**config.mk**
```make
export PLATFORM = ihp-sg13g2
export DESIGN_NAME = load_store_unit
export DESIGN_NICKNAME = d
export VERILOG_FILES = /design/src/rtl/load_store_unit_pkg.sv /design/src/rtl/lsu_lane_ext.sv /design/src/rtl/load_store_unit.sv
export SDC_FILE = /design/constraint.sdc
export NUM_CORES = 1
export LEC_CHECK = 0
export CAP_MARGIN = 10
export CORE_ASPECT_RATIO = 1.1
export CORE_MARGIN = 20
export CORE_UTILIZATION = 65
export DETAILED_ROUTE_END_ITERATION = 7
export DONT_BUFFER_PORTS = 1
export PLACE_DENSITY_LB_ADDON = 0.3
export SLEW_MARGIN = 20
export SYNTH_ARGS = -nofsm -noshare
export SYNTH_HDL_FRONTEND = slang
export SYNTH_HIERARCHICAL = 1
export SYNTH_SLANG_ARGS = --single-unit
```
**constraint.sdc**
```tcl
create_clock -name clk -period 2.7 [get_ports clk]
set_input_delay 0.405 -clock clk [delete_from_list [all_inputs] [get_ports clk]]
set_output_delay 0.405 -clock clk [all_outputs]
set_load 0.01 [all_outputs]
```
**src/rtl/load_store_unit_pkg.sv**
```systemverilog
// Shared definitions for the load/store unit.
// Holds the access-type encodings, exception codes, the byte/half/word
// field widths, the registered-request record and the store-side lane
// helpers (misalignment test, byte enables, write-data steering).
package load_store_unit_pkg;

  // Access types presented on req_type
  localparam logic [2:0] LSU_T_WORD = 3'b000;
  localparam logic [2:0] LSU_T_RSVD = 3'b001;  // reserved, behaves as word
  localparam logic [2:0] LSU_T_HS   = 3'b010;
  localparam logic [2:0] LSU_T_HU   = 3'b011;
  localparam logic [2:0] LSU_T_BS   = 3'b100;
  localparam logic [2:0] LSU_T_BU   = 3'b101;
  localparam logic [2:0] LSU_T_WL   = 3'b110;
  localparam logic [2:0] LSU_T_WR   = 3'b111;

  // Exception codes
  localparam logic [4:0] EXC_ADEL = 5'd4;
  localparam logic [4:0] EXC_ADES = 5'd5;
  localparam logic [4:0] EXC_BUS  = 5'd7;

  // Field widths
  localparam int BYTE_W = 8;
  localparam int HALF_W = 16;
  localparam int WORD_W = 32;

  // Request captured on accept
  typedef struct packed {
    logic              we;
    logic [2:0]        typ;
    logic [WORD_W-1:0] addr;
    logic [WORD_W-1:0] rt;
    logic [WORD_W-1:0] pc;
  } lsu_req_t;

  // Word accesses need a[1:0]==0, half accesses need a[0]==0
  function automatic logic is_misaligned(input logic [2:0] t, input logic [1:0] a);
    logic mis;
    case (t)
      LSU_T_WORD, LSU_T_RSVD: mis = (a != 2'b00);
      LSU_T_HS, LSU_T_HU:     mis = a[0];
      default:                mis = 1'b0;
    endcase
    return mis;
  endfunction

  // Byte enables for a store (little-endian lanes)
  function automatic logic [3:0] store_be(input logic [2:0] t, input logic [1:0] a);
    logic [3:0] be;
    case (t)
      LSU_T_HS, LSU_T_HU: be = a[1] ? 4'b1100 : 4'b0011;
      LSU_T_BS, LSU_T_BU: be = 4'b0001 << a;
      LSU_T_WL:           be = 4'b1111 >> (2'd3 - a);
      LSU_T_WR:           be = 4'b1111 << a;
      default:            be = 4'b1111;
    endcase
    return be;
  endfunction

  // Write data steered onto the lanes selected by store_be
  function automatic logic [WORD_W-1:0] store_wdata(input logic [2:0] t, input logic [1:0] a,
                                                    input logic [WORD_W-1:0] wd);
    logic [WORD_W-1:0] d;
    case (t)
      LSU_T_HS, LSU_T_HU: d = {2{wd[HALF_W-1:0]}};
      LSU_T_BS, LSU_T_BU: d = {4{wd[BYTE_W-1:0]}};
      LSU_T_WL:           d = wd >> {(2'd3 - a), 3'b000};
      LSU_T_WR:           d = wd << {a, 3'b000};
      default:            d = wd;
    endcase
    return d;
  endfunction

endpackage

```
**src/rtl/lsu_lane_ext.sv**
```systemverilog
// Load-side lane extraction for the load/store unit (purely combinational).
// Ports:
//   typ  - access type of the captured request
//   a    - byte offset addr[1:0] of the captured request
//   m    - raw word returned by memory
//   rt   - old rt value used by the partial-word merges
//   data - extended or merged load result
module lsu_lane_ext
  import load_store_unit_pkg::*;
(
  input  logic [2:0]        typ,
  input  logic [1:0]        a,
  input  logic [WORD_W-1:0] m,
  input  logic [WORD_W-1:0] rt,
  output logic [WORD_W-1:0] data
);

  logic [HALF_W-1:0] half_s;
  logic [BYTE_W-1:0] byte_s;

  // Pick the addressed half and byte lanes
  always_comb begin
    half_s = a[1] ? m[31:16] : m[15:0];
    case (a)
      2'd0:    byte_s = m[7:0];
      2'd1:    byte_s = m[15:8];
      2'd2:    byte_s = m[23:16];
      2'd3:    byte_s = m[31:24];
      default: byte_s = m[7:0];
    endcase
  end

  // Extend the picked lane, or merge memory with rt for the unaligned forms
  always_comb begin
    data = m;
    case (typ)
      LSU_T_HS: data = {{HALF_W{half_s[HALF_W-1]}}, half_s};
      LSU_T_HU: data = {{HALF_W{1'b0}}, half_s};
      LSU_T_BS: data = {{(WORD_W-BYTE_W){byte_s[BYTE_W-1]}}, byte_s};
      LSU_T_BU: data = {{(WORD_W-BYTE_W){1'b0}}, byte_s};
      LSU_T_WL: begin
        // memory supplies the high-order bytes, rt keeps the rest
        case (a)
          2'd0:    data = {m[7:0],  rt[23:0]};
          2'd1:    data = {m[15:0], rt[15:0]};
          2'd2:    data = {m[23:0], rt[7:0]};
          default: data = m;
        endcase
      end
      LSU_T_WR: begin
        // memory supplies the low-order bytes, rt keeps the rest
        case (a)
          2'd1:    data = {rt[31:24], m[31:8]};
          2'd2:    data = {rt[31:16], m[31:16]};
          2'd3:    data = {rt[31:8],  m[31:24]};
          default: data = m;
        endcase
      end
      default: data = m;
    endcase
  end

endmodule

```
**src/rtl/load_store_unit.sv**
```systemverilog
// Load/store unit: accepts one access from the pipeline, checks alignment,
// performs a single word-aligned memory transaction with a timeout, and
// returns either the extended/merged load data or an exception.
// Ports:
//   clk, reset                  - clock, synchronous active-high reset
//   req_*                       - pipeline request (valid/ready handshake)
//   resp_valid, resp_rdata      - one-cycle completion with load data
//   exc_valid, exc_code,
//   exc_pc, badvaddr            - one-cycle exception report
//   stall                       - high while an access is in flight
//   mem_*                       - word-aligned memory port, held until mem_ack
module load_store_unit
  import load_store_unit_pkg::*;
#(
  parameter int TIMEOUT = 16
) (
  input  logic        clk,
  input  logic        reset,
  input  logic        req_valid,
  output logic        req_ready,
  input  logic        req_we,
  input  logic [2:0]  req_type,
  input  logic [31:0] req_addr,
  input  logic [31:0] req_wdata,
  input  logic [31:0] req_rt,
  input  logic [31:0] req_pc,
  output logic        resp_valid,
  output logic [31:0] resp_rdata,
  output logic        exc_valid,
  output logic [4:0]  exc_code,
  output logic [31:0] exc_pc,
  output logic [31:0] badvaddr,
  output logic        stall,
  output logic        mem_req,
  output logic        mem_we,
  output logic [31:0] mem_addr,
  output logic [3:0]  mem_be,
  output logic [31:0] mem_wdata,
  input  logic        mem_ack,
  input  logic [31:0] mem_rdata
);

  localparam int CNT_W = (TIMEOUT > 1) ? $clog2(TIMEOUT) : 1;
  // last ISSUE cycle that may still see mem_ack
  localparam logic [CNT_W-1:0] CNT_LAST = CNT_W'(TIMEOUT - 1);

  localparam logic [1:0] ST_IDLE  = 2'd0;
  localparam logic [1:0] ST_ISSUE = 2'd1;
  localparam logic [1:0] ST_RESP  = 2'd2;
  localparam logic [1:0] ST_EXC   = 2'd3;

  logic [1:0]       state_q,     state_d;
  logic [CNT_W-1:0] cnt_q,       cnt_d;
  lsu_req_t         req_q,       req_d;
  logic             mem_we_q,    mem_we_d;
  logic [31:0]      mem_addr_q,  mem_addr_d;
  logic [3:0]       mem_be_q,    mem_be_d;
  logic [31:0]      mem_wdata_q, mem_wdata_d;
  logic [31:0]      rdata_q,     rdata_d;
  logic [4:0]       exc_code_q,  exc_code_d;
  logic [31:0]      exc_pc_q,    exc_pc_d;
  logic [31:0]      badvaddr_q,  badvaddr_d;
  logic [31:0]      ext_s;

  lsu_lane_ext u_lane_ext (
    .typ  (req_q.typ),
    .a    (req_q.addr[1:0]),
    .m    (mem_rdata),
    .rt   (req_q.rt),
    .data (ext_s)
  );

  // Next-state, request capture and output-register updates
  always_comb begin
    state_d     = state_q;
    cnt_d       = cnt_q;
    req_d       = req_q;
    mem_we_d    = mem_we_q;
    mem_addr_d  = mem_addr_q;
    mem_be_d    = mem_be_q;
    mem_wdata_d = mem_wdata_q;
    rdata_d     = rdata_q;
    exc_code_d  = exc_code_q;
    exc_pc_d    = exc_pc_q;
    badvaddr_d  = badvaddr_q;
    case (state_q)
      ST_IDLE: begin
        // req_ready is high throughout IDLE, so valid alone means accept
        if (req_valid) begin
          req_d.we    = req_we;
          req_d.typ   = req_type;
          req_d.addr  = req_addr;
          req_d.rt    = req_rt;
          req_d.pc    = req_pc;
          mem_we_d    = req_we;
          mem_addr_d  = {req_addr[31:2], 2'b00};
          mem_be_d    = req_we ? store_be(req_type, req_addr[1:0]) : 4'b1111;
          mem_wdata_d = req_we ? store_wdata(req_type, req_addr[1:0], req_wdata) : 32'h0000_0000;
          cnt_d       = {CNT_W{1'b0}};
          if (is_misaligned(req_type, req_addr[1:0])) begin
            state_d    = ST_EXC;
            exc_code_d = req_we ? EXC_ADES : EXC_ADEL;
            exc_pc_d   = req_pc;
            badvaddr_d = req_addr;
          end else begin
            state_d = ST_ISSUE;
          end
        end else begin
          state_d = ST_IDLE;
        end
      end
      ST_ISSUE: begin
        // an ack on the final counted cycle still wins over the timeout
        if (mem_ack) begin
          state_d = ST_RESP;
          rdata_d = req_q.we ? 32'h0000_0000 : ext_s;
        end else if (cnt_q == CNT_LAST) begin
          state_d    = ST_EXC;
          exc_code_d = EXC_BUS;
          exc_pc_d   = req_q.pc;
          badvaddr_d = req_q.addr;
        end else begin
          cnt_d = cnt_q + {{(CNT_W-1){1'b0}}, 1'b1};
        end
      end
      ST_RESP: state_d = ST_IDLE;
      ST_EXC:  state_d = ST_IDLE;
      default: state_d = ST_IDLE;
    endcase
  end

  // State and output registers with synchronous reset
  always_ff @(posedge clk) begin
    if (reset) begin
      state_q     <= ST_IDLE;
      cnt_q       <= {CNT_W{1'b0}};
      req_q       <= {$bits(lsu_req_t){1'b0}};
      mem_we_q    <= 1'b0;
      mem_addr_q  <= 32'h0000_0000;
      mem_be_q    <= 4'b0000;
      mem_wdata_q <= 32'h0000_0000;
      rdata_q     <= 32'h0000_0000;
      exc_code_q  <= 5'd0;
      exc_pc_q    <= 32'h0000_0000;
      badvaddr_q  <= 32'h0000_0000;
    end else begin
      state_q     <= state_d;
      cnt_q       <= cnt_d;
      req_q       <= req_d;
      mem_we_q    <= mem_we_d;
      mem_addr_q  <= mem_addr_d;
      mem_be_q    <= mem_be_d;
      mem_wdata_q <= mem_wdata_d;
      rdata_q     <= rdata_d;
      exc_code_q  <= exc_code_d;
      exc_pc_q    <= exc_pc_d;
      badvaddr_q  <= badvaddr_d;
    end
  end

  // Handshake and strobes decode directly from the state register
  assign req_ready  = (state_q == ST_IDLE);
  assign stall      = (state_q != ST_IDLE);
  assign mem_req    = (state_q == ST_ISSUE);
  assign resp_valid = (state_q == ST_RESP);
  assign exc_valid  = (state_q == ST_EXC);

  assign mem_we     = mem_we_q;
  assign mem_addr   = mem_addr_q;
  assign mem_be     = mem_be_q;
  assign mem_wdata  = mem_wdata_q;
  assign resp_rdata = rdata_q;
  assign exc_code   = exc_code_q;
  assign exc_pc     = exc_pc_q;
  assign badvaddr   = badvaddr_q;

endmodule
```
==> results of run 1 <==
-- worst register-to-register path: stages, from the launching register on --
cell and delay (ns):
dfrbpq_1 0.20, nor2_2 0.18, and2_1 0.19, buf_1 0.21, buf_1 0.24, buf_1 0.21, buf_1 0.21, nand2_1 0.12
a21oi_1 0.11
-- through the flow --
stage | std cells | setup WS [ns]
after detailed placement | 1805 | 0.962
after CTS | 1848 | 0.924
after global routing | 1848 | 0.783
final | 1848 | 0.896
after floorplan | 1844 | 1.36
after global placement | 1805 | 0.993
-- sequential cells by signal, indices dropped and copies added, names as in the netlist, 3 cells and up --
signal      cells
resp_rdata     32
req_q          99
mem_be          4
exc_pc         32
cnt_q           4
badvaddr       32
exc_code        3
mem_wdata      32
-- layout make-up --
class	count	area, um^2	share of cell area
clock inverter	1	5.44	0.000195
timing repair buffer	141	1030	0.0368
sequential	241	11800	0.424
multi-input combinational	1157	11400	0.409
tie	245	1780	0.0639
inverter	21	123	0.00443
clock buffer	42	1710	0.0614
-- worst paths after layout --
kind	startpoint	endpoint	depth (start not counted)
worst max-delay path	state_q[1]$_SDFFE_PP0P_	req_q[76]$_SDFFE_PP0P_	8
worst min-delay path	reset	exc_code[2]$_SDFFE_PP0P_	1
worst max register to register	state_q[1]$_SDFFE_PP0P_	req_q[76]$_SDFFE_PP0P_	8
worst min register to register	cnt_q[3]$_SDFFE_PP0P_	cnt_q[3]$_SDFFE_PP0P_	2
-- layout by cell type (no fill, tap or decap), types with 5 or more instances in the layout --
cell and n:
a21o_1 5, a21oi_1 172, a221oi_1 87, a22oi_1 73
and2_1 89, buf_1 140, buf_16 33, buf_8 9
dfrbpq_1 241, inv_1 19, mux2_1 55, mux4_1 9
nand2_1 304, nand2_2 11, nand2b_1 21, nand3_1 39
nand3b_1 35, nand4_1 12, nor2_1 89, nor2b_1 17
nor3_1 67, o21ai_1 53, tiehi 241
-- cell families after synthesis --
| group | after synthesis | synth area share |
|---|---|---|
| AND/OR/NAND/NOR | 700 | 0.234 |
| AO/OA/AOI/OAI | 392 | 0.168 |
| flip-flops | 241 | 0.473 |
| buffers and inverters | 201 | 0.0701 |
| multiplexers | 64 | 0.0537 |
| other | 2 | 0.000581 |
| XOR/XNOR | 1 | 0.000581 |
-- metal layers --
metal   up-vias  GRT usage
Metal1     6040          -
Metal2     5916      0.352
Metal3      689      0.215
Metal4       26     0.0144
Metal5        -    0.00125
-- report_power, final --
part	switching [mW]	total [mW]	internal [mW]
logic	0.441	0.726	0.285
registers	0.141	5.24	5.10
clock network	1.07	3.09	2.02
==> results.md, run 1 <==
* Status: finished clean
* Setup bufs post-CTS at 0
* Final clock skew at 0.0101 ns
* CTS buffer count at 40
* Most common cell in the netlist: nand2_1
* Power Total at 9.05 mW
* Final nets at 2015
* Worst Setup End Kind: flop
* CP cell instances: nor2_2, and2_1, buf_1, buf_1, buf_1, buf_1, nand2_1, a21oi_1
* Routability Congestion at 0.600
* IO buf count at 0
* GRT Util Overall at 0.142
* ANT cells at 0
* CP Class: reg -> reg
* Count of state elements after synthesis at 241
* VDD IR max at 9250 uV
* Register area share after synthesis at 0.473
* Crit share post-route at 0.668
* Die X at 227 um
* Synth area leader: dfrbpq_1
* CP max stage cell: buf_1
* Core Region at 37300 um^2
* Antenna violations before repair at 0
* Worst endpoint required time at 2.86 ns
* Max-slew headroom at 0.785
* Worst slew pin tran at 0.540 ns
* Crit path time final at 1.80 ns
* Post_cts resized at 0
* CP Max Fanout at 8
* Routed vias/inst at 6.86
* CTS Sinks at 241
* Via Count at 12671
* FILL cells at 1688
* WL Metal2 at 29900 um
* Post-synth top cells: 304 x nand2_1, 241 x dfrbpq_1, 172 x a21oi_1
* TritonCTS clock tree: done
* Top-Level Pins at 343
* Worst-path clk slew at 0.02 ns
* Setup tns final at 0 ns
* Share of cells above drive strength 1 at 0.0346
* Clock Latency Late Sink at 0.30 ns
* Core Util, Final at 0.746
* Crit path launch type: flop
* Die Height at 246 um
* Cell family with most CP delay: buffers and inverters
* Leakage at 737 nW
* CTS max path bufs at 3
* Metal3 wire len at 27000 um
* Initial Util at 0.669
* Metal4 WL at 4660 um
* Hold WS at 0.173 ns
* Final Setup Violations at 0
* DR pass1 iterations at 5
* WL final at 61800 um
* RSZ-0062 raised after global routing: false
* Worst reg-to-reg setup slack at 0.90 ns
* Post-Synthesis Cells at 1601
* Well Taps at 0
* CP Buf/Inv Count at 4
* Mean area per synthesized cell at 15.6 um^2
* Fin. max-slew vios at 0
* Number of global-route vias before repair at 12036
* Worst hold path class: in -> reg
* Design area at 27800 um^2
* DR iter-0 viols at 1168
* Area contributors post-synth: dfrbpq_1 47%, nand2_1 8.8%, a21oi_1 6.3%, a221oi_1 5.1%, mux2_1 4.0%
* DP Wirelength at 48100 um
* First-pass GRT wire length at 91900 um
* Htree depth at 3
* Top cell type's share of synthesized area at 0.473
* Post-synth cell types at 35
* Cell repeated most along the worst path: buf_1
* Root buf cell: buf_8
* Max layer used: Metal5
* Antenna Violating Nets Remaining at 0
* # hold bufs at CTS at 0
* DRC errors left at 0
* Max incr delay on CP at 0.24 ns
* Critical path arrival at 1.96 ns
* Max_cap viols at 0
* Top FF cell, synth: dfrbpq_1
* Grt total ovfl at 0
* Final hold violations at 0
* Largest net degree at the start of global routing at 204
* Area delta synth->final at 11.5%
* FMAX at 554 MHz
* Synth Cell Area at 25000 um^2
* YS warnings at 4
* Routed wire per std cell at 33.4 um
* Max-fanout violation count at 0
* Power density over the cells at 325 nW/um^2
* Post-Place Cell Area at 26100 um^2
* Site row count at 53
* Die ar. at 55700 um^2
No activity file was read; power rests on OpenSTA's default activity.
==> inputs of run 2 (changes only) <==
--- a/config.mk
+++ b/config.mk
@@ -8,7 +8,7 @@
 export CAP_MARGIN = 10
 export CORE_ASPECT_RATIO = 1.1
 export CORE_MARGIN = 20
-export CORE_UTILIZATION = 65
+export CORE_UTILIZATION = 57
 export DETAILED_ROUTE_END_ITERATION = 7
 export DONT_BUFFER_PORTS = 1
 export PLACE_DENSITY_LB_ADDON = 0.3
==> constraint.sdc (replaced) <==
create_clock -name clk -period 1.6 [get_ports clk]
set_input_delay 0.24 -clock clk [delete_from_list [all_inputs] [get_ports clk]]
set_output_delay 0.24 -clock clk [all_outputs]
set_load 0.01 [all_outputs]
==> run 2 against run 1 <==
  * Non-clock buffer count up 43
  * Cell area up 1.6%
  * Critical endpoint is now mem_req
  * Sequential power up 69%
  * Critical path depth down 3
  * Highest routed layer unchanged
==> results.md, run 2 (same netlist as run 1, synthesis figures left out) <==
* DR pass1 iterations at 5 (unchanged)
* Register share of total power at 0.578 (about the same)
* Final Setup Violations at 0 (unchanged)
* VDD IR max at 11900 uV (+29%)
* Die Height at 260 um (+5.7%)
* Htree depth at 3 (unchanged)
* Power density over the cells at 541 nW/um^2 (+66%)
* Fin. max-slew vios at 0 (unchanged)
* Worst path depth at 5 (-3)
* Largest net degree at the start of global routing at 204 (unchanged)
* Cell repeated most along the worst path: buf_1
* Clock Latency Late Sink at 0.30 ns (about the same)
* Area delta synth->final at 13.3%
* Final hold violations at 0 (unchanged)
* Switching Fraction at 0.181 (-0.00159)
* FF-to-FF path depth at 7 (-1)
* IO buf count at 0 (unchanged)
* Max_cap viols at 0 (unchanged)
* DRC errors left at 0 (unchanged)
* Max incr delay on CP at 0.20 ns (-0.04 ns)
* Sw power at 2.77 mW (+67%)
* FILL cells at 2128 (+26%)
* Number of global-route vias before repair at 12092 (+0.47%)
* CP max stage cell: dfrbpq_1
* Worst-path clk slew at 0.02 ns (about the same)
* Die X at 240 um (+5.6%)
* Via Count at 12423 (-2.0%)
* DP Wirelength at 49000 um (+1.9%)
* Status: finished clean
* FMAX at 678 MHz
* DR iter-0 viols at 978 (-16%)
* Largest Register: req_q
* Hold WS at 0.0138 ns (-0.160 ns)
* CP Class: reg -> out
* Top-Level Pins at 343 (unchanged)
* # hold bufs at CTS at 0 (unchanged)
* Routed vias/inst at 6.57 (-4.2%)
* Max-slew headroom at 0.853 (+0.0685)
* Root buf cell: buf_8
* Well Taps at 0 (unchanged)
* Max-fanout violation count at 0 (unchanged)
* WL final at 61700 um (-0.25%)
* Die ar. at 62200 um^2 (+12%)
* Int Power at 12.5 mW (+69%)
* Grt total ovfl at 0 (unchanged)
* Setup tns final at 0 ns (unchanged)
* CP cell instances: nand2b_2, inv_4, buf_1, buf_1, buf_2
* Critical path arrival at 1.23 ns (-0.73 ns)
* Worst Setup End Kind: output port
* Worst slew pin tran at 0.368 ns (-0.172 ns)
* Worst endpoint required time at 1.36 ns (-1.50 ns)
* Commonest non-fill, non-tap cell in the layout: nand2_1
* Routability Congestion at 0.589 (-1.9%)
* Crit path launch type: flop
* Crit share post-route at 0.922
* Final worst-path setup slack at 0.125 ns (-0.770 ns)
* Max reg flops at 99 (unchanged)
* Combinational Power Share at 0.083 (+0.003)
* CP Max Fanout at 7 (-1)
* Site row count at 57 (+7.5%)
* GRT Util Overall at 0.126 (-0.0159)
* Clock power frac at 0.339 (-0.002)
* Antenna Violating Nets Remaining at 0 (unchanged)
* Worst hold path class: in -> reg
* CTS Sinks at 241 (unchanged)
* Most frequent cells in the layout: 304 x nand2_1, 241 x dfrbpq_1, 241 x tiehi
* ANT cells at 0 (unchanged)
* CTS buffer count at 40 (unchanged)
* Final clock skew at 0.0119 ns (+0.00181 ns)
* Antenna violations before repair at 0 (unchanged)
* Core Region at 42900 um^2 (+15%)
* First-pass GRT wire length at 91800 um (about the same)
* Hold path depth at 1 (unchanged)
* Final nets at 2058 (+2.1%)
* Share of cells above drive strength 1 at 0.0502 (+0.0156)
* Crit path time final at 1.47 ns
* TritonCTS clock tree: done
* RSZ-0062 raised after global routing: false
* CTS max path bufs at 3 (unchanged)
* Routed wire per std cell at 32.6 um (-2.5%)
* Cell family with most CP delay: buffers and inverters
* Setup WS pre-CTS at 0.0856 ns (-0.877 ns)
* Leakage at 1060 nW (+44%)
* CP Buf/Inv Count at 4 (unchanged)
* Initial Util at 0.582 (-0.0874)
run 2: cell types whose count changed in the layout (fill, tap and decap cells not counted), sizes merged:
cell	delta
buf	+43
run 2: cell type report:
type                       count  area [um^2]  area share
timing repair buffer         184         1470      0.0518
clock inverter                 1         5.44    0.000192
tie                          245         1780      0.0628
clock buffer                  42         1710      0.0604
inverter                      21          123     0.00436
sequential                   241        11800       0.417
multi-input combinational   1157        11400       0.403
run 2: final timing paths:
kind	start	to	slack (ns)
worst max register to register	req_q[64]$_SDFFE_PP0P_	resp_rdata[30]$_SDFFE_PP0P_	0.14
worst max-delay path	state_q[1]$_SDFFE_PP0P_	mem_req	0.13
worst min register to register	req_q[19]$_SDFFE_PP0P_	req_q[19]$_SDFFE_PP0P_	0.29
worst min-delay path	reset	req_q[21]$_SDFFE_PP0P_	0.01
run 2: metrics by stage:
step	utilization	std cells	cell area, um^2	power (mW)
after floorplan	-	1844	26700	9.84
after global placement	0.619	1847	26600	10.1
after detailed placement	0.619	1848	26600	10.1
after CTS	0.659	1891	28300	15.3
after global routing	0.659	1891	28300	15.7
final	0.659	1891	28300	15.3
run 2: repair_timing:
action / CTS / global route
setup buffers: 0 / 0
resized for setup: 0 / 4
endpoints found under the setup margin: 0 / 54
run 2: worst reg2reg max path: cells and delay by family, from the launching register on:
| kind | cells | stage delay [ns] |
|---|---|---|
| buffers and inverters | 1 | 0.20 |
| muxes | 1 | 0.23 |
| DFF | 1 | 0.26 |
| AOI/OAI and AO/OA | 2 | 0.24 |
| and+or+nand+nor | 3 | 0.42 |
run 2: power groups by stage:
stage	logic, mW	clock network, mW	registers (mW)
final	1.26	5.19	8.84
after floorplan	1.05	0	8.79
after global routing	1.40	5.40	8.87
after detailed placement	1.23	0	8.91
after global placement	1.19	0	8.90
after CTS	1.23	5.20	8.85
run 2: layer usage:
layer	GRT usage	vias up	wire length (um)
Metal1	-	6129	-
Metal2	0.319	5733	31400
Metal3	0.192	546	26800
Metal4	0.00774	15	3390
Metal5	0	-	118
==> inputs of run 3 (changes only) <==
--- a/config.mk
+++ b/config.mk
@@ -8,7 +8,7 @@
 export CAP_MARGIN = 10
 export CORE_ASPECT_RATIO = 1.1
 export CORE_MARGIN = 20
-export CORE_UTILIZATION = 57
+export CORE_UTILIZATION = 65
 export DETAILED_ROUTE_END_ITERATION = 7
 export DONT_BUFFER_PORTS = 1
 export PLACE_DENSITY_LB_ADDON = 0.3
==> constraint.sdc (replaced) <==
create_clock -name clk -period 1.8 [get_ports clk]
set_input_delay 0.27 -clock clk [delete_from_list [all_inputs] [get_ports clk]]
set_output_delay 0.27 -clock clk [all_outputs]
set_load 0.01 [all_outputs]
==> run 3 against run 2 <==
  * Non-clock buffer count is 20 lower
  * Via count increased by 0.60%
  * Final cell count fell by 1.1%
  * Critical endpoint unchanged
  * Flip-flop and latch count is the same
  * Cell area shrank 0.72%
  * Critical path depth unchanged
  * Clock-buffer cell count is the same
  * Clock skew decreased by 0.0025 ns
==> results.md, run 3 (same netlist as run 1, synthesis figures left out) <==
* Non-Filler Instances at 1871 (-1.1%)
* Crit path launch type: flop
* ANT cells at 0 (unchanged)
* Most frequent cells in the layout: 304 x nand2_1, 241 x dfrbpq_1, 241 x tiehi
* Via Count at 12497 (+0.60%)
* Antenna Violating Nets Remaining at 0 (unchanged)
* Int Power at 11.1 mW (-11%)
* CTS Sinks at 241 (unchanged)
* Worst path depth at 5 (unchanged)
* Setup tns final at 0 ns (unchanged)
* Max-slew headroom at 0.836 (-0.0169)
* Max_cap viols at 0 (unchanged)
* VDD IR max at 14000 uV (+17%)
* Grt total ovfl at 0 (unchanged)
* CP max stage cell: nand2b_1
* RSZ-0062 raised after global routing: false
* Die ar. at 55700 um^2 (-10%)
* Well Taps at 0 (unchanged)
* Area delta synth->final at 12.5%
* Root buf cell: buf_8
* Leakage at 737 nW (-31%)
* CP Buf/Inv Count at 4 (unchanged)
* WL final at 60700 um (-1.6%)
* Clock power frac at 0.340 (about the same)
* Combinational Power Share at 0.081 (-0.002)
* Hold WS at 0.0474 ns (+0.0336 ns)
* Critical path arrival at 1.36 ns (+0.13 ns)
* Final nets at 2038 (-0.97%)
* Critical path endpoint: mem_req
* Largest Register: req_q
* Crit share post-route at 0.906
* TritonCTS clock tree: done
* First-pass GRT wire length at 90500 um (-1.4%)
* Setup WS pre-CTS at 0.140 ns (+0.0544 ns)
* FILL cells at 1632 (-23%)
* Die X at 227 um (-5.3%)
* Final clock skew at 0.00942 ns (-0.00252 ns)
* DR pass1 iterations at 4 (-1)
* IO buf count at 0 (unchanged)
* Cell family with most CP delay: buffers and inverters
* Top-Level Pins at 343 (unchanged)
* Routed wire per std cell at 32.4 um (-0.53%)
* FF+latch area at 11800 um^2 (unchanged)
* Worst slew pin tran at 0.410 ns (+0.0423 ns)
* Switching Fraction at 0.181 (about the same)
* CTS buffer count at 40 (unchanged)
* Routability Congestion at 0.587 (-0.27%)
* Share of cells above drive strength 1 at 0.0438 (-0.00641)
* CP cell instances: nand2b_1, inv_4, buf_1, buf_1, buf_2
* Power Total at 13.6 mW (-11%)
* Worst-path clk slew at 0.03 ns (about the same)
* Site row count at 53 (-7.0%)
* Largest net degree at the start of global routing at 204 (unchanged)
* Sw power at 2.46 mW (-11%)
* DR iter-0 viols at 1035 (+5.8%)
* CP Class: reg -> out
* Cell repeated most along the worst path: buf_1
* Post-Place Cell Area at 26400 um^2 (-0.74%)
* Core Region at 37300 um^2 (-13%)
* Worst reg-to-reg setup slack at 0.24 ns (+0.10 ns)
* Number of global-route vias before repair at 12034 (-0.48%)
* Crit. Startpoint: state_q[1]$_SDFFE_PP0P_
* Worst hold path class: in -> reg
* CTS max path bufs at 3 (unchanged)
* FF-to-FF path depth at 8 (+1)
* DP Wirelength at 47400 um (-3.2%)
* Die Height at 246 um (-5.4%)
* Register share of total power at 0.578 (about the same)
* Fin. max-slew vios at 0 (unchanged)
* Antenna violations before repair at 0 (unchanged)
* DRC errors left at 0 (unchanged)
* Max reg flops at 99 (unchanged)
* Initial Util at 0.669 (+0.0874)
* Design area at 28100 um^2 (-0.72%)
* # hold bufs at CTS at 0 (unchanged)
* Area of the multi-input gates at 11400 um^2 (about the same)
* Routed vias/inst at 6.68 (+1.7%)
* Worst endpoint required time at 1.53 ns (+0.17 ns)
* Placed Cells at 1828 (-1.1%)
* Worst Setup End Kind: output port
* Hold_sp: reset
* Final hold violations at 0 (unchanged)
* Final Setup Violations at 0 (unchanged)
* FF-to-FF End: badvaddr[13]$_SDFFE_PP0P_
* Power density over the cells at 483 nW/um^2 (-11%)
* Status: finished clean
* Core Util, Final at 0.753 (+0.0936)
* Final worst-path setup slack at 0.170 ns (+0.0441 ns)
* CP Max Fanout at 8 (+1)
* FMAX at 613 MHz
* Htree depth at 3 (unchanged)
* Max incr delay on CP at 0.24 ns (+0.04 ns)
* Clock Latency Late Sink at 0.30 ns (about the same)
* Crit path time final at 1.63 ns
* Max-fanout violation count at 0 (unchanged)
* GRT Util Overall at 0.139 (+0.0135)
* Commonest non-fill, non-tap cell in the layout: nand2_1
* FF-to-FF Start: state_q[1]$_SDFFE_PP0P_
run 3: cell count changes in the layout (fill, tap and decap cells not counted):
cell,delta
a21o_1,-1
a21o_2,+1
and2_1,+1
and2_2,-1
buf_1,-8
buf_2,-8
buf_4,-3
buf_8,-1
nand2b_1,+1
nand2b_2,-1
run 3: how the worst min path moves through the flow:
stage / slack (ns) / end / cells after the start
6_report: 0.05 / exc_pc[22]$_SDFFE_PP0P_ / 1
3_3_place_gp: 0.28 / cnt_q[3]$_SDFFE_PP0P_ / 2
5_1_grt: 0.02 / exc_pc[22]$_SDFFE_PP0P_ / 1
3_5_place_dp: 0.29 / cnt_q[3]$_SDFFE_PP0P_ / 2
2_1_floorplan: 0.26 / cnt_q[3]$_SDFFE_PP0P_ / 2
4_1_cts: 0.06 / req_q[31]$_SDFFE_PP0P_ / 2
run 3: layer usage:
layer	vias to the layer above	part of all wire	wire length [um]	track usage
Metal2	5801	0.50	30300	0.349
Metal4	4	0.058	3540	0.00855
Metal1	6096	-	-	-
Metal3	596	0.44	26800	0.215
Metal5	-	0.00016	10	0
run 3: power groups by stage:
stage	registers [mW]	logic, mW	clock network (mW)
floorplan	7.81	0.936	0
global placement	7.91	1.03	0
detailed placement	7.92	1.06	0
CTS	7.86	1.07	4.62
global route	7.88	1.22	4.81
finish	7.85	1.10	4.62
run 3: cell type report:
cell class | count | area share
Clock inverter | 1 | 0.000194
Tie cell | 245 | 0.0633
Clock buffer | 42 | 0.0608
Sequential cell | 241 | 0.420
Multi-Input combinational cell | 1157 | 0.406
Timing Repair Buffer | 164 | 0.0452
Inverter | 21 | 0.00439
run 3: timing repair:
action / 4_1_cts / 5_1_grt
setup buffers: 0 / 0
setup endpoints to repair: 0 / 3
gates resized for setup: 0 / 2
